This run uses the ASAP7 PDK with modified .lib files. The gates' delay, capacitance and power values were changed, so the results differ from those of the original ASAP7. The other PDK files (.lef, .gds, wire RC) are unchanged.

**config.mk**
```make
export PLATFORM = asap7
export DESIGN_NAME = tc_reload_ctrl
export DESIGN_NICKNAME = d
export VERILOG_FILES = /design/src/rtl/tc_reload_pkg.sv /design/src/rtl/tc_reload_ctrl.sv
export SDC_FILE = /design/constraint.sdc
export NUM_CORES = 1
export LEC_CHECK = 0
export ABC_AREA = 1
export BUFFER_PORTS_ARGS = -buffer_cell BUFx4_ASAP7_75t_R
export CORE_UTILIZATION = 45
export CORNER = TC
export DETAILED_ROUTE_END_ITERATION = 10
export PLACE_DENSITY = 0.78
export SLEW_MARGIN = 20
export SYNTH_ARGS = -nofsm -noshare
export SYNTH_HDL_FRONTEND = slang
export SYNTH_SLANG_ARGS = --single-unit
export TC_NLDM_LIB_FILES = /design/modified/asap7sc7p5t_AO_RVT_TT_nldm_211120.lib /design/modified/asap7sc7p5t_INVBUF_RVT_TT_nldm_220122.lib /design/modified/asap7sc7p5t_OA_RVT_TT_nldm_211120.lib /design/modified/asap7sc7p5t_SIMPLE_RVT_TT_nldm_211120.lib /design/modified/asap7sc7p5t_SEQ_RVT_TT_nldm_220123.lib
```
**constraint.sdc**
```tcl
# times in ps, capacitances in fF
create_clock -name CLK -period 269 [get_ports CLK]
set_input_delay 53.8 -clock CLK [delete_from_list [all_inputs] [get_ports CLK]]
set_output_delay 53.8 -clock CLK [all_outputs]
set_load 10 [all_outputs]
```
**src/rtl/tc_reload_pkg.sv**
```systemverilog
// Shared definitions for the timer/counter reload controller.
// Holds the controller state encoding and the default data width.
package tc_reload_pkg;

    localparam int WIDTH_DEF = 8;

    typedef enum logic [1:0] {
        ST_IDLE = 2'd0,
        ST_LOAD = 2'd1,
        ST_RUN  = 2'd2,
        ST_DONE = 2'd3
    } state_t;

endpackage

```
**src/rtl/tc_reload_ctrl.sv**
```systemverilog
// Reload controller for an external down counter: strobes a preset load, enables counting,
// reacts to terminal count in one-shot or periodic mode, and keeps IRQ/overrun/period status.
module tc_reload_ctrl
    import tc_reload_pkg::*;
#(
    parameter int WIDTH = WIDTH_DEF
) (
    input  logic             CLK,
    input  logic             RSTN,
    input  logic             START,
    input  logic             STOP,
    input  logic             MODE,
    input  logic [WIDTH-1:0] PRESET,
    input  logic             TC,
    input  logic             IRQ_ACK,
    output logic             LD,
    output logic [WIDTH-1:0] LD_D,
    output logic             CNT_EN,
    output logic             BUSY,
    output logic             IRQ,
    output logic             OVR,
    output logic [WIDTH-1:0] PERIODS
);

    state_t state;
    state_t state_nxt;
    logic   mode_q;
    logic   start_ok;
    logic   tc_ok;

    // NOTE: every signal written here gets a default first, so no path leaves it unassigned
    // and no latch is inferred.
    always_comb begin
        state_nxt = state;
        start_ok  = 1'b0;
        tc_ok     = 1'b0;
        case (state)
            ST_IDLE, ST_DONE: begin
                if (START) begin
                    state_nxt = ST_LOAD;
                    start_ok  = 1'b1;
                end
            end
            ST_LOAD: state_nxt = ST_RUN;
            ST_RUN: begin
                if (TC) begin
                    tc_ok     = 1'b1;
                    state_nxt = mode_q ? ST_LOAD : ST_DONE;
                end
            end
            default: state_nxt = ST_IDLE;
        endcase
        // STOP overrides everything: no capture, no TC bookkeeping.
        if (STOP) begin
            state_nxt = ST_IDLE;
            start_ok  = 1'b0;
            tc_ok     = 1'b0;
        end
    end

    // NOTE: state and registered outputs use non-blocking assignments so every register
    // samples the pre-edge values, independent of statement order.
    always_ff @(posedge CLK or negedge RSTN) begin
        if (!RSTN) begin
            state   <= ST_IDLE;
            LD      <= 1'b0;
            LD_D    <= '0;
            CNT_EN  <= 1'b0;
            BUSY    <= 1'b0;
            IRQ     <= 1'b0;
            OVR     <= 1'b0;
            PERIODS <= '0;
            mode_q  <= 1'b0;
        end else begin
            state  <= state_nxt;
            // Strobes are decoded from the next state so they line up with the state itself.
            LD     <= (state_nxt == ST_LOAD);
            CNT_EN <= (state_nxt == ST_RUN);
            BUSY   <= (state_nxt == ST_LOAD) || (state_nxt == ST_RUN);

            if (start_ok) begin
                LD_D    <= PRESET;
                mode_q  <= MODE;
                PERIODS <= '0;
            end else if (tc_ok && (PERIODS != '1)) begin
                PERIODS <= PERIODS + WIDTH'(1);
            end

            // A TC accepted in the same cycle as an acknowledge wins over the clear.
            if (tc_ok) begin
                IRQ <= 1'b1;
                if (IRQ && !IRQ_ACK) OVR <= 1'b1;
            end else if (IRQ_ACK) begin
                IRQ <= 1'b0;
                OVR <= 1'b0;
            end
        end
    end

endmodule

```
**asap7_excerpts/config.mk**
```make
# From asap7/config.mk (excerpt)
# The design's config.mk overrides what is set with ?=.
export DONT_USE_CELLS          = *x1p*_ASAP7* *xp*_ASAP7*
export DONT_USE_CELLS          += SDF* ICG*
export IO_PLACER_H             ?= M4
export IO_PLACER_V             ?= M5
export MIN_ROUTING_LAYER       ?= M2
export MIN_CLK_ROUTING_LAYER   ?= M4
export MAX_ROUTING_LAYER       ?= M7
```
**asap7_excerpts/tech.lef**
```lef
# From asap7/lef/asap7_tech_1x_201209.lef (excerpt)
LAYER M1
  TYPE ROUTING ;
  DIRECTION VERTICAL ;
  PITCH 0.036 ;
  WIDTH 0.018 ;
END M1
LAYER M2
  TYPE ROUTING ;
  DIRECTION HORIZONTAL ;
  WIDTH 0.018 ;
  PITCH 0.045 0.036 ;
END M2
LAYER M3
  TYPE ROUTING ;
  DIRECTION VERTICAL ;
  PITCH 0.036 ;
  WIDTH 0.018 ;
END M3
LAYER M4
  TYPE ROUTING ;
  DIRECTION HORIZONTAL ;
  PITCH 0.048 ;
  WIDTH 0.024 ;
END M4
LAYER M5
  TYPE ROUTING ;
  DIRECTION VERTICAL ;
  PITCH 0.048 ;
  WIDTH 0.024 ;
END M5
LAYER M6
  TYPE ROUTING ;
  DIRECTION HORIZONTAL ;
  PITCH 0.064 ;
  WIDTH 0.032 ;
END M6
LAYER M7
  TYPE ROUTING ;
  DIRECTION VERTICAL ;
  PITCH 0.064 ;
  WIDTH 0.032 ;
  TYPE ROUTING ;
  DIRECTION VERTICAL ;
END M7
# From asap7/lef/asap7sc7p5t_28_R_1x_220121a.lef (excerpt)
SITE asap7sc7p5t
  CLASS CORE ;
  SIZE 0.054 BY 0.270 ;
END asap7sc7p5t
```
**asap7_excerpts/setRC.tcl**
```tcl
# From asap7/setRC.tcl (excerpt)
# kohm/um and fF/um, for estimates until the routed wires are extracted.
set_layer_rc -layer M2 -resistance 4.62311E-02 -capacitance 1.84542E-01
set_layer_rc -layer M3 -resistance 3.63251E-02 -capacitance 1.53955E-01
set_layer_rc -layer M4 -resistance 2.03083E-02 -capacitance 1.89434E-01
set_layer_rc -layer M5 -resistance 1.93005E-02 -capacitance 1.71593E-01
set_layer_rc -layer M6 -resistance 1.18619E-02 -capacitance 1.76146E-01
set_layer_rc -layer M7 -resistance 1.25311E-02 -capacitance 1.47030E-01
set_wire_rc -signal -resistance 3.23151E-02 -capacitance 1.73323E-01
set_wire_rc -clock -resistance 5.13971E-02 -capacitance 1.44549E-01
```
**asap7_excerpts/modified/cells.lib**
```liberty
/* modified .lib: these are not the original PDK's values */
/* An excerpt, not the whole library; the values are the modified ones that the flow read. It holds,
   for a selection of cell families, the type with the most instances after synthesis of run 1. Some
   cells of the worst setup path after layout of run 1 are included. Some of that path's arcs have
   their delay table, with only the index points near the path's slews and loads. Further tables are
   examples, with their first few index points only. Units and nominal conditions, the same in each
   file, are given once. Other cells, attributes and tables are omitted. */
/* /design/modified/asap7sc7p5t_AO_RVT_TT_nldm_211120.lib (modified) */
library (asap7sc7p5t_AO_RVT_TT_nldm_211120) {
  delay_model : table_lookup;
  capacitive_load_unit (1,ff);
  leakage_power_unit : "1pW";
  time_unit : "1ps";
  voltage_unit : "1V";
  nom_voltage : 0.7;
  lu_table_template (delay_template_7x7_x1) {
    variable_1 : input_net_transition;
    variable_2 : total_output_net_capacitance;
  }
  cell (AO21x1_ASAP7_75t_R) {
    area : 0.08748;
    leakage_power () {
      value : 101.92;
    }
    pin (Y) {
      direction : output;
      function : "(A1 * A2) + (B)";
      timing () {
        related_pin : "A1";
        timing_sense : positive_unate;
        timing_type : combinational;
        cell_rise (delay_template_7x7_x1) {
          index_1 ("5, 10, 20");
          index_2 ("0.72, 1.44, 2.88");
          values ( \
            "20.5308, 24.5604, 31.8827", \
            "21.895, 25.9227, 33.2383", \
            "24.4009, 28.4328, 35.7633" \
          );
        }
      }
    }
    pin (A1) {
      direction : input;
      capacitance : 0.550465;
      rise_capacitance : 0.550465;
      fall_capacitance : 0.542004;
    }
    pin (A2) {
      direction : input;
      capacitance : 0.56432;
      rise_capacitance : 0.56432;
      fall_capacitance : 0.563914;
    }
    pin (B) {
      direction : input;
      capacitance : 0.56503;
      rise_capacitance : 0.558865;
      fall_capacitance : 0.56503;
    }
  }
}
/* /design/modified/asap7sc7p5t_INVBUF_RVT_TT_nldm_220122.lib (modified) */
library (asap7sc7p5t_INVBUF_RVT_TT_nldm_211120) {
  lu_table_template (delay_template_7x7_x1) {
    variable_1 : input_net_transition;
    variable_2 : total_output_net_capacitance;
  }
  power_lut_template (power_template_7x7_x1) {
    variable_1 : input_transition_time;
    variable_2 : total_output_net_capacitance;
  }
  cell (BUFx3_ASAP7_75t_R) {
    area : 0.08748;
    pin (Y) {
      direction : output;
      function : "A";
      timing () {
        related_pin : "A";
        timing_sense : positive_unate;
        timing_type : combinational;
        cell_fall (delay_template_7x7_x1) {
          index_1 ("20, 40");
          index_2 ("1.44, 2.88, 5.76");
          values ( \
            "25.7663, 28.3566, 32.7282", \
            "33.0275, 35.7524, 40.2689" \
          );
        }
      }
    }
    pin (A) {
      direction : input;
      capacitance : 0.900314;
      rise_capacitance : 0.900314;
      fall_capacitance : 0.900279;
    }
  }
  cell (BUFx4_ASAP7_75t_R) {
    area : 0.10206;
    pin (Y) {
      direction : output;
      function : "A";
      timing () {
        related_pin : "A";
        timing_sense : positive_unate;
        timing_type : combinational;
        cell_rise (delay_template_7x7_x1) {
          index_1 ("5, 10");
          index_2 ("2.88, 5.76, 11.52");
          values ( \
            "27.7977, 32.2727, 39.9075", \
            "29.7283, 34.3999, 41.9267" \
          );
        }
      }
    }
    pin (A) {
      direction : input;
      capacitance : 0.770414;
      rise_capacitance : 0.770414;
      fall_capacitance : 0.770189;
    }
  }
  cell (BUFx6f_ASAP7_75t_R) {
    area : 0.1458;
    leakage_power () {
      value : 613.908;
    }
    pin (Y) {
      direction : output;
      function : "A";
    }
    pin (A) {
      direction : input;
      capacitance : 1.7201;
      rise_capacitance : 1.71842;
      fall_capacitance : 1.7201;
    }
  }
  cell (INVx1_ASAP7_75t_R) {
    area : 0.04374;
    leakage_power () {
      value : 51.6704;
    }
    pin (Y) {
      direction : output;
      function : "!A";
      timing () {
        related_pin : "A";
        timing_sense : negative_unate;
        timing_type : combinational;
        cell_rise (delay_template_7x7_x1) {
          index_1 ("20, 40, 80");
          index_2 ("0.72, 1.44");
          values ( \
            "8.57897, 11.2988", \
            "11.6105, 15.317", \
            "15.602, 20.8112" \
          );
        }
      }
      internal_power () {
        related_pin : "A";
        rise_power (power_template_7x7_x1) {
          index_1 ("5, 10, 20");
          index_2 ("0.72, 1.44, 2.88");
          values ( \
            "0.178717, 0.183393, 0.186552", \
            "0.170868, 0.17528, 0.176631", \
            "0.168117, 0.170905, 0.176449" \
          );
        }
      }
    }
    pin (A) {
      direction : input;
      capacitance : 0.731515;
      rise_capacitance : 0.731515;
      fall_capacitance : 0.731183;
    }
  }
}
/* /design/modified/asap7sc7p5t_OA_RVT_TT_nldm_211120.lib (modified) */
library (asap7sc7p5t_OA_RVT_TT_nldm_211120) {
  lu_table_template (delay_template_7x7_x1) {
    variable_1 : input_net_transition;
    variable_2 : total_output_net_capacitance;
  }
  cell (OAI21x1_ASAP7_75t_R) {
    area : 0.11664;
    leakage_power () {
      value : 198.921;
    }
    pin (Y) {
      direction : output;
      function : "(!A1 * !A2) + (!B)";
      timing () {
        related_pin : "A1";
        timing_sense : negative_unate;
        timing_type : combinational;
        cell_rise (delay_template_7x7_x1) {
          index_1 ("5, 10, 20");
          index_2 ("0.72, 1.44, 2.88");
          values ( \
            "8.57523, 10.9406, 15.6349", \
            "9.83434, 12.2234, 16.9474", \
            "12.446, 14.9591, 19.6995" \
          );
        }
      }
    }
    pin (A1) {
      direction : input;
      capacitance : 1.52399;
      rise_capacitance : 1.52399;
      fall_capacitance : 1.50296;
    }
    pin (A2) {
      direction : input;
      capacitance : 1.30492;
      rise_capacitance : 1.30492;
      fall_capacitance : 1.30482;
    }
    pin (B) {
      direction : input;
      capacitance : 1.71345;
      rise_capacitance : 1.71051;
      fall_capacitance : 1.71345;
    }
  }
}
/* /design/modified/asap7sc7p5t_SIMPLE_RVT_TT_nldm_211120.lib (modified) */
library (asap7sc7p5t_SIMPLE_RVT_TT_nldm_211120) {
  lu_table_template (delay_template_7x7_x1) {
    variable_1 : input_net_transition;
    variable_2 : total_output_net_capacitance;
  }
  power_lut_template (power_template_7x7_x1) {
    variable_1 : input_transition_time;
    variable_2 : total_output_net_capacitance;
  }
  cell (NAND2x1_ASAP7_75t_R) {
    area : 0.08748;
    leakage_power () {
      value : 93.0602;
    }
    pin (Y) {
      direction : output;
      function : "(!A) + (!B)";
      timing () {
        related_pin : "A";
        timing_sense : negative_unate;
        timing_type : combinational;
        cell_rise (delay_template_7x7_x1) {
          index_1 ("5, 10, 20");
          index_2 ("0.72, 1.44");
          values ( \
            "8.61299, 11.0733", \
            "10.0368, 12.5778", \
            "13.0731, 15.5662" \
          );
        }
      }
      internal_power () {
        related_pin : "B";
        rise_power (power_template_7x7_x1) {
          index_1 ("5, 10, 20");
          index_2 ("0.72, 1.44, 2.88");
          values ( \
            "0.205529, 0.213704, 0.220326", \
            "0.197443, 0.203849, 0.211258", \
            "0.189444, 0.194318, 0.201701" \
          );
        }
      }
    }
    pin (A) {
      direction : input;
      capacitance : 1.13871;
      rise_capacitance : 1.13871;
      fall_capacitance : 1.09707;
    }
    pin (B) {
      direction : input;
      capacitance : 1.13888;
      rise_capacitance : 1.13717;
      fall_capacitance : 1.13888;
    }
  }
  cell (NOR2x1_ASAP7_75t_R) {
    area : 0.08748;
    leakage_power () {
      value : 87.8072;
    }
    pin (Y) {
      direction : output;
      function : "(!A * !B)";
      timing () {
        related_pin : "A";
        timing_sense : negative_unate;
        timing_type : combinational;
        cell_rise (delay_template_7x7_x1) {
          index_1 ("5, 10");
          index_2 ("0.72, 1.44, 2.88");
          values ( \
            "8.26157, 10.759, 15.6791", \
            "9.60001, 12.1172, 17.0628" \
          );
        }
      }
    }
    pin (A) {
      direction : input;
      capacitance : 1.29175;
      rise_capacitance : 1.24323;
      fall_capacitance : 1.29175;
    }
    pin (B) {
      direction : input;
      capacitance : 1.31216;
      rise_capacitance : 1.31216;
      fall_capacitance : 1.30898;
    }
  }
  cell (OR2x4_ASAP7_75t_R) {
    area : 0.11664;
    leakage_power () {
      value : 193.55;
    }
    pin (Y) {
      direction : output;
      function : "(A) + (B)";
      timing () {
        related_pin : "A";
        timing_sense : positive_unate;
        timing_type : combinational;
        cell_rise (delay_template_7x7_x1) {
          index_1 ("5, 10, 20");
          index_2 ("2.88, 5.76, 11.52");
          values ( \
            "20.3415, 23.4693, 28.7981", \
            "21.7196, 24.8661, 30.1887", \
            "24.6055, 27.7325, 33.0573" \
          );
        }
      }
    }
    pin (A) {
      direction : input;
      capacitance : 0.520585;
      rise_capacitance : 0.508009;
      fall_capacitance : 0.520585;
    }
    pin (B) {
      direction : input;
      capacitance : 0.535552;
      rise_capacitance : 0.535552;
      fall_capacitance : 0.535329;
    }
  }
  cell (TIEHIx1_ASAP7_75t_R) {
    area : 0.04374;
    leakage_power () {
      value : 1.2451;
    }
    pin (H) {
      direction : output;
      function : "1";
    }
  }
  cell (XOR2x2_ASAP7_75t_R) {
    area : 0.16038;
    leakage_power () {
      value : 184.257;
    }
    pin (Y) {
      direction : output;
      function : "(A * !B) + (!A * B)";
      timing () {
        related_pin : "A";
        timing_sense : positive_unate;
        timing_type : combinational;
        when : "!B";
        cell_rise (delay_template_7x7_x1) {
          index_1 ("5, 10");
          index_2 ("1.44, 2.88");
          values ( \
            "25.3091, 29.6014", \
            "26.6344, 30.9238" \
          );
        }
      }
    }
    pin (A) {
      direction : input;
      capacitance : 1.06817;
      rise_capacitance : 0.973411;
      fall_capacitance : 1.06817;
    }
    pin (B) {
      direction : input;
      capacitance : 1.12756;
      rise_capacitance : 1.12756;
      fall_capacitance : 1.11863;
    }
  }
}
/* /design/modified/asap7sc7p5t_SEQ_RVT_TT_nldm_220123.lib (modified) */
library (asap7sc7p5t_SEQ_RVT_TT_nldm_220123) {
  lu_table_template (delay_template_7x7) {
    variable_1 : input_net_transition;
    variable_2 : total_output_net_capacitance;
  }
  power_lut_template (passive_power_template_7x1) {
    variable_1 : input_transition_time;
  }
  cell (DFFASRHQNx1_ASAP7_75t_R) {
    area : 0.37908;
    leakage_power () {
      value : 378.007;
    }
    pin (QN) {
      direction : output;
      function : "IQN";
      timing () {
        related_pin : "CLK";
        timing_sense : non_unate;
        timing_type : rising_edge;
        cell_fall (delay_template_7x7) {
          index_1 ("40, 80, 160");
          index_2 ("1.44, 2.88");
          values ( \
            "48.9061, 55.3615", \
            "54.7411, 61.1982", \
            "62.7091, 69.1571" \
          );
        }
      }
    }
    pin (CLK) {
      direction : input;
      capacitance : 0.50456;
      rise_capacitance : 0.50456;
      fall_capacitance : 0.502595;
      internal_power () {
        when : "(!D * !RESETN * !SETN * !QN)";
        rise_power (passive_power_template_7x1) {
          index_1 ("5, 10, 20");
          values ( \
            "0.427222, 0.422573, 0.414765" \
          );
        }
      }
    }
    pin (D) {
      direction : input;
      capacitance : 0.61223;
      rise_capacitance : 0.61223;
      fall_capacitance : 0.609043;
    }
    pin (RESETN) {
      direction : input;
      capacitance : 0.806371;
      rise_capacitance : 0.806371;
      fall_capacitance : 0.803683;
    }
    pin (SETN) {
      direction : input;
      capacitance : 1.1766;
      rise_capacitance : 1.17419;
      fall_capacitance : 1.1766;
    }
    ff (IQN,IQNN) {
      clear : "!SETN";
      clocked_on : "CLK";
      next_state : "!D";
      preset : "!RESETN";
    }
  }
}
```
The following results are with the modified .lib, not the original.
The excerpt's cells in the synthesized netlist of run 1
{"lib_cell": "INVx1", "count": 39, "total_area_um2": 1.706}
{"lib_cell": "NAND2x1", "count": 27, "total_area_um2": 2.362}
{"lib_cell": "DFFASRHQNx1", "count": 24, "total_area_um2": 9.098}
{"lib_cell": "OAI21x1", "count": 14, "total_area_um2": 1.633}
{"lib_cell": "NOR2x1", "count": 8, "total_area_um2": 0.700}
{"lib_cell": "XOR2x2", "count": 3, "total_area_um2": 0.481}
{"lib_cell": "AO21x1", "count": 3, "total_area_um2": 0.262}
{"lib_cell": "BUFx6f", "count": 2, "total_area_um2": 0.292}
{"lib_cell": "OR2x4", "count": 1, "total_area_um2": 0.117}
{"lib_cell": "BUFx3", "count": 1, "total_area_um2": 0.087}
{"lib_cell": "TIEHIx1", "count": 1, "total_area_um2": 0.044}
{"lib_cell": "other types (10)", "count": 28, "total_area_um2": 3.528}
{"lib_cell": "total", "count": 151, "total_area_um2": 20.310}

Worst setup path after layout of run 1, arc by arc
Loads are pin plus wire capacitance. Wire resistance can move a delay away from a plain table lookup.
{"block": "layout_path_start", "kind": "reg-to-output", "launch_clock_arrival_ps": 63.3}
{"lib_cell": "DFFASRHQNx1", "pins": "CLK -> QN", "edges": "rise -> fall", "wire_delay_in_ps": 0.0, "input_slew_ps": 54.4, "fanout": 2, "output_load_fF": 2.33, "arc_delay_ps": 54.9, "out_arrival_ps": 118.2}
{"lib_cell": "BUFx3", "pins": "A -> Y", "edges": "fall -> fall", "wire_delay_in_ps": 0.1, "input_slew_ps": 24.8, "fanout": 4, "output_load_fF": 5.36, "arc_delay_ps": 33.4, "out_arrival_ps": 151.7}
{"lib_cell": "INVx1", "pins": "A -> Y", "edges": "fall -> rise", "wire_delay_in_ps": 0.4, "input_slew_ps": 20.8, "fanout": 1, "output_load_fF": 0.79, "arc_delay_ps": 9.0, "out_arrival_ps": 161.1}
{"lib_cell": "BUFx4", "pins": "A -> Y", "edges": "rise -> rise", "wire_delay_in_ps": 0.0, "input_slew_ps": 9.7, "fanout": 1, "output_load_fF": 10.14, "arc_delay_ps": 39.4, "out_arrival_ps": 200.6}
{"block": "layout_capture", "t_arrival_ps": 201.6, "required_ps": 215.2, "setup_slack_ps": 13.6}

The following results are with the modified .lib, not the original.
==> run_summary.xml, run 1 <==
<?xml version="1.0" encoding="UTF-8"?>
<metrics>
  <group name="critical_path">
    <metric name="worst_r2r_startpoint" unit="">PERIODS[0]$_DFFE_PN0P_</metric>
    <metric name="critical_path.max_fanout" unit="">4</metric>
    <metric name="setup.worst_path.start" unit="">PERIODS[3]$_DFFE_PN0P_</metric>
    <metric name="cp_launch_type" unit="">flip-flop</metric>
    <metric name="worstPathRequired" unit="ps">215</metric>
    <metric name="crit_type" unit="">reg -&gt; out</metric>
    <metric name="worst_setup_path_end_kind" unit="">output port</metric>
    <metric name="worst_ep_arrival_time" unit="ps">202</metric>
  </group>
  <group name="placed_design">
    <metric name="dp_worst_setup_slack" unit="ps">24.2</metric>
    <metric name="port_buffers" unit="">35</metric>
    <metric name="placed_cells" unit="">258</metric>
    <metric name="hpwlAfterDp" unit="µm">265</metric>
    <metric name="routabilityCongestion" unit="">0.505</metric>
    <metric name="placed_instance_area" unit="µm²">26.3</metric>
  </group>
  <group name="clock_network">
    <metric name="cts_tree" unit="">built</metric>
    <metric name="cts-buffers-inserted" unit="">3</metric>
    <metric name="worst_skew_pair.late_latency" unit="ps">64</metric>
    <metric name="post_cts.repair.setup_buffers" unit="">0</metric>
    <metric name="post_cts_hold_buffer_count" unit="">0</metric>
    <metric name="ctsHtreeMaxLevel" unit="">1</metric>
    <metric name="clk_transition_reported_paths" unit="ps">54</metric>
    <metric name="clk_root_buffer_cell" unit="">BUFx2</metric>
    <metric name="cts_num_sinks" unit="">24</metric>
    <metric name="cts_max_path_buffers" unit="">2</metric>
    <metric name="post_cts_resized" unit="">0</metric>
  </group>
  <group name="global_route">
    <metric name="first_global_vias" unit="">1317</metric>
    <metric name="grt_pass1_wl" unit="µm">547</metric>
    <metric name="grt_start_max_net_pins" unit="">25</metric>
    <metric name="grtUsageTotal" unit="%">5.52</metric>
    <metric name="grt_overflow_total" unit="">0</metric>
  </group>
  <group name="logic_synthesis">
    <metric name="ys_types" unit="">21</metric>
    <metric name="synthFlopType" unit="">DFFASRHQNx1</metric>
    <metric name="synth-seq-area-share" unit="%">44.8</metric>
    <metric name="post-synth-top-count-cell" unit="">INVx1</metric>
    <metric name="yosysWarnings" unit="">1</metric>
    <metric name="synthesis.area_per_instance" unit="µm²">0.135</metric>
    <metric name="synth_async_sr_flop_share" unit="%">100</metric>
    <metric name="synth.top_cells.by_count" unit="">39 x INVx1, 27 x NAND2x1, 24 x DFFASRHQNx1</metric>
    <metric name="synthesis.area" unit="µm²">20.3</metric>
    <metric name="synth.top_cell.area_share" unit="%">44.8</metric>
    <metric name="synth_largest_area_cell" unit="">DFFASRHQNx1</metric>
    <metric name="syn_inst_count" unit="">151</metric>
    <metric name="synth_area_leaders" unit="">DFFASRHQNx1 45%, NAND2x1 12%, INVx1 8.4%</metric>
    <metric name="number_of_register_bits_inferred_by_synthesis" unit="">24</metric>
  </group>
  <group name="die">
    <metric name="num_io_pins" unit="">36</metric>
    <metric name="die_area" unit="µm²">76.0</metric>
    <metric name="starting_density_of_the_core" unit="%">47.2</metric>
    <metric name="core.rowCount" unit="">24</metric>
    <metric name="die_x" unit="µm">8.72</metric>
    <metric name="placeable_core_region" unit="µm²">43.0</metric>
    <metric name="die-height" unit="µm">8.72</metric>
  </group>
  <group name="detailed_routing">
    <metric name="total_number_of_vias" unit="">1354</metric>
    <metric name="finalWirelength" unit="µm">321</metric>
    <metric name="drt_pass1_iterations" unit="">2</metric>
    <metric name="drt_first_iter_violations" unit="">15</metric>
    <metric name="detail_route.drc_violations" unit="">0</metric>
    <metric name="routedWlPerCell" unit="µm">1.22</metric>
    <metric name="vias_per_cell" unit="">5.15</metric>
    <metric name="detail-route-antenna-nets" unit="">0</metric>
  </group>
  <group name="layout">
    <metric name="final_nets" unit="">231</metric>
    <metric name="finish.utilization" unit="%">62.1</metric>
    <metric name="num_antenna_cells" unit="">0</metric>
    <metric name="layout-drive-gt1-share" unit="%">31.6</metric>
    <metric name="design_area" unit="µm²">26.7</metric>
    <metric name="finalNonFillerCells" unit="">263</metric>
    <metric name="flow.area_growth_from_synthesis" unit="%">31.5</metric>
  </group>
  <group name="timing">
    <metric name="setup_tns" unit="ps">0</metric>
    <metric name="final.min_clock_period" unit="ps">255</metric>
    <metric name="rsz0062_at_grt" unit="">no</metric>
    <metric name="final-hold-violation-count" unit="">0</metric>
    <metric name="final-max-slew-violation-count" unit="">0</metric>
    <metric name="setup_viol" unit="">0</metric>
    <metric name="worst_slack" unit="ps">13.6</metric>
    <metric name="fmax" unit="MHz">3910</metric>
    <metric name="whs" unit="ps">8.94</metric>
    <metric name="max_slew.worst_pin.slew" unit="ps">104</metric>
    <metric name="final_cycle_share" unit="%">95.0</metric>
    <metric name="slew-limit-headroom" unit="%">67.6</metric>
    <metric name="fin_skew" unit="ps">7.23</metric>
  </group>
  <group name="run">
    <metric name="drv.max_cap_violation_count" unit="">0</metric>
  </group>
  <group name="power_and_ir_drop">
    <metric name="power" unit="µW">442</metric>
    <metric name="power_per_cell_area" unit="mW/mm²">16600</metric>
    <metric name="leakagePower" unit="nW">26.0</metric>
    <metric name="power.ir.vdd_worst" unit="V">0.00303</metric>
  </group>
  <group name="hold_path">
    <metric name="timing.hold.worst.class" unit="">in -&gt; async</metric>
  </group>
  <group name="status">
    <metric name="status" unit="">finished, final reports clean</metric>
  </group>
</metrics>
critical path, cell delays in order, from the launching register on:
cell and delay (ps):
DFFASRHQNx1 55, BUFx3 33, INVx1 9, BUFx4 39
cell families (layout without fill, tap and decap cells):
logic type | Yosys count | count (layout) | synth area share (%)
simple gates | 50 | 50 | 26.3
buf+inv | 44 | 85 | 10.9
compound gates | 29 | 29 | 15.4
flops | 24 | 24 | 44.8
xor+xnor | 3 | 3 | 2.37
other cells | 1 | 24 | 0.215
placed cells by master, fill, tap and decap left out, drive strengths merged, types with 2 or more instances in the layout:
| cell type | netlist | layout |
|---|---|---|
| AO21 | 3 | 3 |
| BUF | 4 | 44 |
| DFFASRHQN | 24 | 24 |
| INV | 40 | 41 |
| NAND2 | 30 | 30 |
| NAND3 | 7 | 7 |
| NOR2 | 10 | 10 |
| OA21 | 11 | 11 |
| OAI21 | 14 | 14 |
| OR2 | 2 | 2 |
| TIEHI | 1 | 24 |
| XOR2 | 3 | 3 |
per-layer routing:
layer	wire (µm)	GRT usage [%]	share of wire, %
M2	124	11.8	39
M3	152	10.2	47
M4	29	2.79	9.0
M5	14	2.41	4.4
M6	0	0	0
M7	0	0	0
worst paths after layout:
check / end / slack (ps) / cells after the start
worst max register to register: PERIODS[2]$_DFFE_PN0P_ / 24 / 7
worst min-delay path: CNT_EN$_DFF_PN0_ / 9 / 1
min in group CLK: mode_q$_DFFE_PN0P_ / 15 / 2
worst max-delay path: PERIODS[3] / 14 / 3
worst min register to register: LD_D[0]$_DFFE_PN0P_ / 52 / 2
max in group asynchronous: PERIODS[0]$_DFFE_PN0P_ / 237 / 1
sequential cells by signal (all words and copies together) (netlist names):
| name | cells |
|---|---|
| BUSY | 1 |
| IRQ | 1 |
| OVR | 1 |
| mode_q | 1 |
| LD_D | 8 |
| PERIODS | 8 |
| state | 2 |
| CNT_EN | 1 |
| LD | 1 |
area by class of cell:
cell class	count	area [µm²]
fillers	238	16.3
flip-flops and latches	24	9.10
multi-input cells	82	8.95
repair buffers	41	4.16
inverters	40	1.76
well taps	48	1.40
tie cells	24	1.05
clock buffers	3	0.219
clock inverters	1	0.0729
report_power, final:
part           internal [mW]  total, mW  switching, mW
sequential             0.169      0.188         0.0186
clock                 0.0156     0.0522         0.0366
combinational         0.0819      0.202          0.120
Power figures use the tool's default switching activity.
==> inputs of run 2 (changes only) <==
Settings changed: CELL_PAD_IN_SITES_DETAIL_PLACEMENT from default to 1, CELL_PAD_IN_SITES_GLOBAL_PLACEMENT from default to 2, CORE_UTILIZATION 45 to 35, PLACE_DENSITY 0.78 to 0.9.
The following results are with the modified .lib, not the original.
==> run_summary.xml, run 2 (synthesis results as in run 1) <==
<?xml version="1.0" encoding="UTF-8"?>
<metrics>
  <group name="status">
    <metric name="status" unit="">finished, final reports clean</metric>
  </group>
  <group name="clock_network">
    <metric name="cts_tree" unit="">built</metric>
    <metric name="post_cts_resized" unit="">0</metric>
    <metric name="cts_num_sinks" unit="">24</metric>
    <metric name="post_cts_hold_buffer_count" unit="">0</metric>
    <metric name="cts-buffers-inserted" unit="">3</metric>
    <metric name="clk_root_buffer_cell" unit="">BUFx2</metric>
    <metric name="cts_max_path_buffers" unit="">2</metric>
    <metric name="clk_transition_reported_paths" unit="ps">54</metric>
    <metric name="worst_skew_pair.late_latency" unit="ps">64</metric>
    <metric name="post_cts.repair.setup_buffers" unit="">0</metric>
    <metric name="ctsHtreeMaxLevel" unit="">1</metric>
  </group>
  <group name="timing">
    <metric name="final.min_clock_period" unit="ps">257</metric>
    <metric name="whs" unit="ps">6.97</metric>
    <metric name="slew-limit-headroom" unit="%">74.9</metric>
    <metric name="max_slew.worst_pin.slew" unit="ps">80.2</metric>
    <metric name="setup_tns" unit="ps">0</metric>
    <metric name="setup_viol" unit="">0</metric>
    <metric name="rsz0062_at_grt" unit="">no</metric>
    <metric name="worst_slack" unit="ps">12.2</metric>
    <metric name="final_cycle_share" unit="%">95.4</metric>
    <metric name="final-hold-violation-count" unit="">0</metric>
    <metric name="fmax" unit="MHz">3890</metric>
    <metric name="final-max-slew-violation-count" unit="">0</metric>
    <metric name="fin_skew" unit="ps">6.65</metric>
  </group>
  <group name="detailed_routing">
    <metric name="detail-route-antenna-nets" unit="">0</metric>
    <metric name="drt_first_iter_violations" unit="">5</metric>
    <metric name="total_number_of_vias" unit="">1344</metric>
    <metric name="detailroute.wirelength.m4" unit="µm">25</metric>
    <metric name="drt-m2-wl" unit="µm">136</metric>
    <metric name="drt_pass1_iterations" unit="">3</metric>
    <metric name="routedWlPerCell" unit="µm">1.37</metric>
    <metric name="wl_m3" unit="µm">182</metric>
    <metric name="vias_per_cell" unit="">5.01</metric>
    <metric name="detail_route.drc_violations" unit="">0</metric>
    <metric name="finalWirelength" unit="µm">366</metric>
  </group>
  <group name="power_and_ir_drop">
    <metric name="leakagePower" unit="nW">25.9</metric>
    <metric name="power_report.internal_total" unit="µW">265</metric>
    <metric name="power_frac_clock" unit="%">12.2</metric>
    <metric name="power_per_cell_area" unit="mW/mm²">16400</metric>
    <metric name="switching_power" unit="µW">176</metric>
    <metric name="power.share.switching" unit="%">39.9</metric>
    <metric name="power.share.sequential" unit="%">42.9</metric>
    <metric name="power.ir.vdd_worst" unit="V">0.00329</metric>
    <metric name="power" unit="µW">442</metric>
    <metric name="comb_power_share" unit="%">45.0</metric>
  </group>
  <group name="layout">
    <metric name="layout-drive-gt1-share" unit="%">31.3</metric>
    <metric name="num_antenna_cells" unit="">0</metric>
    <metric name="mostFrequentLayoutCell" unit="">INVx1</metric>
    <metric name="finish.utilization" unit="%">48.7</metric>
    <metric name="design_area" unit="µm²">26.9</metric>
    <metric name="finalNonFillerCells" unit="">268</metric>
    <metric name="reg.largest.list" unit="">LD_D (8), PERIODS (8), state (2)</metric>
    <metric name="flow.area_growth_from_synthesis" unit="%">32.2</metric>
    <metric name="most-common-layout-cells" unit="">39 x INVx1, 35 x BUFx4, 27 x NAND2x1, 24 x DFFASRHQNx1, 24 x TIEHIx1</metric>
    <metric name="final_nets" unit="">230</metric>
  </group>
  <group name="critical_path">
    <metric name="critical_path.max_stage_delay" unit="ps">55</metric>
    <metric name="worstPathRequired" unit="ps">215</metric>
    <metric name="cp_launch_type" unit="">flip-flop</metric>
    <metric name="worst-path-buf-inv" unit="">3</metric>
    <metric name="critPathTopFamily" unit="">buffers and inverters</metric>
    <metric name="worst_ep_arrival_time" unit="ps">203</metric>
    <metric name="crit_path_cell_trace" unit="">BUFx3 &gt; INVx1 &gt; BUFx4</metric>
    <metric name="crit_type" unit="">reg -&gt; out</metric>
    <metric name="critical_path.max_fanout" unit="">4</metric>
    <metric name="worst_setup_path_end_kind" unit="">output port</metric>
    <metric name="cp_slowest_cell" unit="">DFFASRHQNx1</metric>
  </group>
  <group name="global_route">
    <metric name="grt_pass1_wl" unit="µm">628</metric>
    <metric name="grtUsageTotal" unit="%">5.47</metric>
    <metric name="grt_start_max_net_pins" unit="">25</metric>
    <metric name="grt_overflow_total" unit="">0</metric>
    <metric name="first_global_vias" unit="">1436</metric>
  </group>
  <group name="placed_design">
    <metric name="port_buffers" unit="">35</metric>
    <metric name="placed_cells" unit="">264</metric>
    <metric name="placed_instance_area" unit="µm²">26.6</metric>
    <metric name="hpwlAfterDp" unit="µm">303</metric>
    <metric name="routabilityCongestion" unit="">0.540</metric>
    <metric name="dp_worst_setup_slack" unit="ps">26.9</metric>
  </group>
  <group name="die">
    <metric name="die-height" unit="µm">9.62</metric>
    <metric name="placeable_core_region" unit="µm²">55.1</metric>
    <metric name="starting_density_of_the_core" unit="%">36.9</metric>
    <metric name="num_io_pins" unit="">36</metric>
    <metric name="die_x" unit="µm">9.62</metric>
    <metric name="core.rowCount" unit="">27</metric>
    <metric name="die_area" unit="µm²">92.5</metric>
  </group>
  <group name="hold_path">
    <metric name="timing.hold.worst.class" unit="">in -&gt; async</metric>
  </group>
  <group name="run">
    <metric name="drv.max_cap_violation_count" unit="">0</metric>
  </group>
</metrics>
-- run 2: cell count changes in the layout (fill, tap and decap cells not counted) --
cell    before  now
BUFx3        5    3
BUFx6f       1    2
-- run 2: cell type report --
| type | instances | area [µm²] |
|---|---|---|
| fillers | 402 | 28.3 |
| flip-flops and latches | 24 | 9.10 |
| multi-input cells | 82 | 8.95 |
| repair buffers | 40 | 4.13 |
| inverters | 40 | 1.76 |
| well taps | 54 | 1.57 |
| tie cells | 24 | 1.05 |
| clock buffers | 3 | 0.219 |
| clock inverters | 1 | 0.0729 |
-- run 2: routing by layer --
metal | part of all wire [%] | vias to the layer above | global-route usage (%)
M1 | - | 545 | -
M7 | 0 | - | 0
M4 | 6.8 | 26 | 2.24
M3 | 50 | 49 | 11.4
M2 | 37 | 724 | 10.8
M5 | 6.0 | 0 | 2.19
M6 | 0 | 0 | 0
-- run 2: power by group through the flow --
| stage | clock network [mW] | registers, mW | logic [mW] |
|---|---|---|---|
| after CTS | 0.0552 | 0.190 | 0.200 |
| final | 0.0537 | 0.189 | 0.199 |
| after global placement | 0 | 0.195 | 0.199 |
| after detailed placement | 0 | 0.195 | 0.200 |
| after global routing | 0.0579 | 0.191 | 0.206 |
| after floorplan | 0 | 0.193 | 0.150 |
-- run 2: final timing paths --
| path | start | cells past startpoint | to | slack, ps |
|---|---|---|---|---|
| setup / recovery | PERIODS[3]$_DFFE_PN0P_ | 3 | PERIODS[3] | 12 |
| hold / removal | RSTN | 1 | PERIODS[6]$_DFFE_PN0P_ | 7 |
| setup reg to reg | PERIODS[0]$_DFFE_PN0P_ | 6 | PERIODS[2]$_DFFE_PN0P_ | 27 |
| hold reg to reg | LD_D[5]$_DFFE_PN0P_ | 2 | LD_D[5]$_DFFE_PN0P_ | 51 |
| max in group asynchronous | RSTN | 1 | state[1]$_DFF_PN0_ | 238 |
| min in group CLK | STOP | 2 | state[1]$_DFF_PN0_ | 15 |
==> inputs of run 3 (changes only) <==
Settings changed: ABC_AREA 1 to 0, CORE_UTILIZATION 35 to 34, PLACE_DENSITY 0.9 to 0.89.
The following results are with the modified .lib, not the original.
==> run_summary.xml, run 3 <==
<?xml version="1.0" encoding="UTF-8"?>
<metrics>
  <group name="critical_path">
    <metric name="critical_path.max_fanout" unit="">4</metric>
    <metric name="worst_ep_arrival_time" unit="ps">189</metric>
    <metric name="cp_launch_type" unit="">flip-flop</metric>
    <metric name="crit_type" unit="">reg -&gt; out</metric>
    <metric name="worstPathRequired" unit="ps">215</metric>
    <metric name="worst_setup_path_end_kind" unit="">output port</metric>
  </group>
  <group name="global_route">
    <metric name="grt_pass1_wl" unit="µm">600</metric>
    <metric name="grt_start_max_net_pins" unit="">25</metric>
    <metric name="grt_overflow_total" unit="">0</metric>
    <metric name="grtUsageTotal" unit="%">5.45</metric>
    <metric name="first_global_vias" unit="">1306</metric>
  </group>
  <group name="timing">
    <metric name="setup_viol" unit="">0</metric>
    <metric name="setup_tns" unit="ps">0</metric>
    <metric name="fin_skew" unit="ps">6.84</metric>
    <metric name="rsz0062_at_grt" unit="">no</metric>
    <metric name="final-max-slew-violation-count" unit="">0</metric>
    <metric name="final_cycle_share" unit="%">90.2</metric>
    <metric name="max_slew.worst_pin.slew" unit="ps">96.2</metric>
    <metric name="slew-limit-headroom" unit="%">69.9</metric>
    <metric name="final.min_clock_period" unit="ps">243</metric>
    <metric name="fmax" unit="MHz">4120</metric>
    <metric name="final-hold-violation-count" unit="">0</metric>
  </group>
  <group name="detailed_routing">
    <metric name="detail-route-antenna-nets" unit="">0</metric>
    <metric name="drt_pass1_iterations" unit="">2</metric>
    <metric name="total_number_of_vias" unit="">1245</metric>
    <metric name="vias_per_cell" unit="">5.37</metric>
    <metric name="routedWlPerCell" unit="µm">1.53</metric>
    <metric name="finalWirelength" unit="µm">354</metric>
    <metric name="detail_route.drc_violations" unit="">0</metric>
    <metric name="drt_first_iter_violations" unit="">37</metric>
  </group>
  <group name="die">
    <metric name="die_x" unit="µm">9.19</metric>
    <metric name="starting_density_of_the_core" unit="%">35.2</metric>
    <metric name="die-height" unit="µm">9.19</metric>
    <metric name="core.rowCount" unit="">26</metric>
    <metric name="die_area" unit="µm²">84.5</metric>
    <metric name="num_io_pins" unit="">36</metric>
    <metric name="placeable_core_region" unit="µm²">50.0</metric>
  </group>
  <group name="layout">
    <metric name="area_of_the_multi_input_gates" unit="µm²">6.85</metric>
    <metric name="layout-drive-gt1-share" unit="%">34.4</metric>
    <metric name="num_antenna_cells" unit="">0</metric>
    <metric name="filler_cell_count" unit="">344</metric>
    <metric name="finish.utilization" unit="%">47.1</metric>
    <metric name="mostFrequentLayoutCell" unit="">BUFx4</metric>
    <metric name="final_nets" unit="">196</metric>
    <metric name="most-common-layout-cells" unit="">35 x BUFx4, 27 x INVx1, 24 x DFFASRHQNx1, 24 x TIEHIx1, 10 x AO21x1</metric>
    <metric name="reg.largest.list" unit="">LD_D (8), PERIODS (8), state (2)</metric>
    <metric name="flow.area_growth_from_synthesis" unit="%">33.9</metric>
    <metric name="finalNonFillerCells" unit="">232</metric>
    <metric name="seq_area" unit="µm²">9.10</metric>
  </group>
  <group name="logic_synthesis">
    <metric name="post-synth-top-count-cell" unit="">INVx1</metric>
    <metric name="synth_compound_area_share" unit="%">15.2</metric>
    <metric name="yosysWarnings" unit="">1</metric>
    <metric name="synth_area_leaders" unit="">DFFASRHQNx1 52%, INVx1 6.7%, AO21x1 5.0%</metric>
    <metric name="dominant_combinational_cell_family_by_area_after_synthesis" unit="">simple AND/OR/NAND/NOR gates</metric>
    <metric name="synth.top_cell.area_share" unit="%">51.7</metric>
    <metric name="synth_async_sr_flop_share" unit="%">100</metric>
    <metric name="syn_inst_count" unit="">121</metric>
    <metric name="synth_xor_area_share" unit="%">1.91</metric>
    <metric name="synth-seq-area-share" unit="%">51.7</metric>
    <metric name="synthesis.area" unit="µm²">17.6</metric>
    <metric name="synthesis.area_per_instance" unit="µm²">0.145</metric>
    <metric name="synth.top_cells.by_count" unit="">27 x INVx1, 24 x DFFASRHQNx1, 10 x AO21x1</metric>
    <metric name="synthFlopType" unit="">DFFASRHQNx1</metric>
    <metric name="synth_largest_area_cell" unit="">DFFASRHQNx1</metric>
    <metric name="number_of_register_bits_inferred_by_synthesis" unit="">24</metric>
    <metric name="adder_cell_share_of_the_synthesized_area" unit="%">0</metric>
    <metric name="synth_simple_gate_area_share" unit="%">21.8</metric>
    <metric name="ys_types" unit="">28</metric>
  </group>
  <group name="run">
    <metric name="drv.max_cap_violation_count" unit="">0</metric>
  </group>
  <group name="clock_network">
    <metric name="clk_transition_reported_paths" unit="ps">55</metric>
    <metric name="post_cts.repair.setup_buffers" unit="">0</metric>
    <metric name="cts_num_sinks" unit="">24</metric>
    <metric name="post_cts_resized" unit="">0</metric>
    <metric name="clk_root_buffer_cell" unit="">BUFx2</metric>
    <metric name="ctsHtreeMaxLevel" unit="">1</metric>
    <metric name="cts_max_path_buffers" unit="">2</metric>
    <metric name="post_cts_hold_buffer_count" unit="">0</metric>
    <metric name="worst_skew_pair.late_latency" unit="ps">63</metric>
    <metric name="cts_tree" unit="">built</metric>
    <metric name="cts-buffers-inserted" unit="">3</metric>
  </group>
  <group name="power_and_ir_drop">
    <metric name="leakagePower" unit="nW">20.3</metric>
    <metric name="power" unit="µW">326</metric>
    <metric name="power.ir.vdd_worst" unit="V">0.00231</metric>
    <metric name="comb_power_share" unit="%">37.1</metric>
    <metric name="power.share.switching" unit="%">35.8</metric>
    <metric name="power_per_cell_area" unit="mW/mm²">13800</metric>
    <metric name="switching_power" unit="µW">117</metric>
    <metric name="power_frac_clock" unit="%">16.0</metric>
    <metric name="power.share.sequential" unit="%">46.9</metric>
    <metric name="power_report.internal_total" unit="µW">209</metric>
  </group>
  <group name="hold_path">
    <metric name="timing.hold.worst.class" unit="">in -&gt; async</metric>
  </group>
  <group name="placed_design">
    <metric name="port_buffers" unit="">35</metric>
    <metric name="routabilityCongestion" unit="">0.505</metric>
    <metric name="hpwlAfterDp" unit="µm">284</metric>
    <metric name="placed_cells" unit="">228</metric>
  </group>
  <group name="status">
    <metric name="status" unit="">finished, final reports clean</metric>
  </group>
</metrics>
run 3: cell types whose count changed in the layout (fill, tap and decap cells not counted), sizes merged, moves of 7 or more:
cell,previous run,this run
INV,41,28
NAND2,30,2
AND2,0,9
AO21,3,15
OAI21,14,2
OA21,11,3
AND3,0,7
run 3: metrics by stage:
| stage | hold slack, ps | area [µm²] | worst slack (ps) |
|---|---|---|---|
| after global placement | 44.5 | 23.3 | 45.3 |
| final | 7.80 | 23.6 | 26.3 |
| after CTS | 7.50 | 23.6 | 25.7 |
| after detailed placement | 45.7 | 23.3 | 41.1 |
| after floorplan | 38.8 | 18.6 | 52.5 |
| after global routing | 4.44 | 23.6 | 19.5 |
run 3: cell families after synthesis:
group	Yosys count
flops	24
compound gates	25
xor+xnor	2
simple gates	39
buf+inv	30
other cells	1
run 3: area by class of cell:
| cell class | instances | share of cell area, % |
|---|---|---|
| clock buffers | 3 | 0.928 |
| clock inverters | 1 | 0.309 |
| inverters | 27 | 5.01 |
| multi-input cells | 66 | 29.1 |
| flip-flops and latches | 24 | 38.6 |
| well taps | 52 | 6.44 |
| tie cells | 24 | 4.46 |
| repair buffers | 35 | 15.2 |
run 3: power groups by stage:
stage	sequential (mW)	clock (mW)	combinational, mW
2_1_floorplan	0.157	0	0.0876
3_3_place_gp	0.157	0	0.120
3_5_place_dp	0.158	0	0.121
4_1_cts	0.153	0.0530	0.122
5_1_grt	0.154	0.0561	0.125
6_report	0.153	0.0521	0.121
run 3: path summary, 6_finish.rpt:
path                                         from                      to  slack (ps)  depth (start not counted)
setup / recovery           PERIODS[1]$_DFFE_PN0P_              PERIODS[1]          26                          2
hold / removal                               RSTN     LD_D[2]$_DFFE_PN0P_           8                          1
setup reg to reg               state[0]$_DFF_PN0_  PERIODS[4]$_DFFE_PN0P_          38                          4
hold reg to reg                   IRQ$_DFFE_PN0P_         IRQ$_DFFE_PN0P_          44                          1
max in group asynchronous                    RSTN        CNT_EN$_DFF_PN0_         238                          1
min in group CLK                          IRQ_ACK         IRQ$_DFFE_PN0P_           8                          2
run 3: per-layer routing:
metal / vias up / wire length, µm / track usage, %
M1: 485 / - / -
M2: 670 / 131 / 11.2
M3: 66 / 175 / 11.3
M4: 24 / 27 / 2.04
M5: 0 / 19 / 2.04
M6: 0 / 0 / 0
M7: - / 0 / 0
run 3: worst max-delay path: stages (launching register included):
cell	delay [ps]
DFFASRHQNx1	61
INVx1	19
BUFx4	45
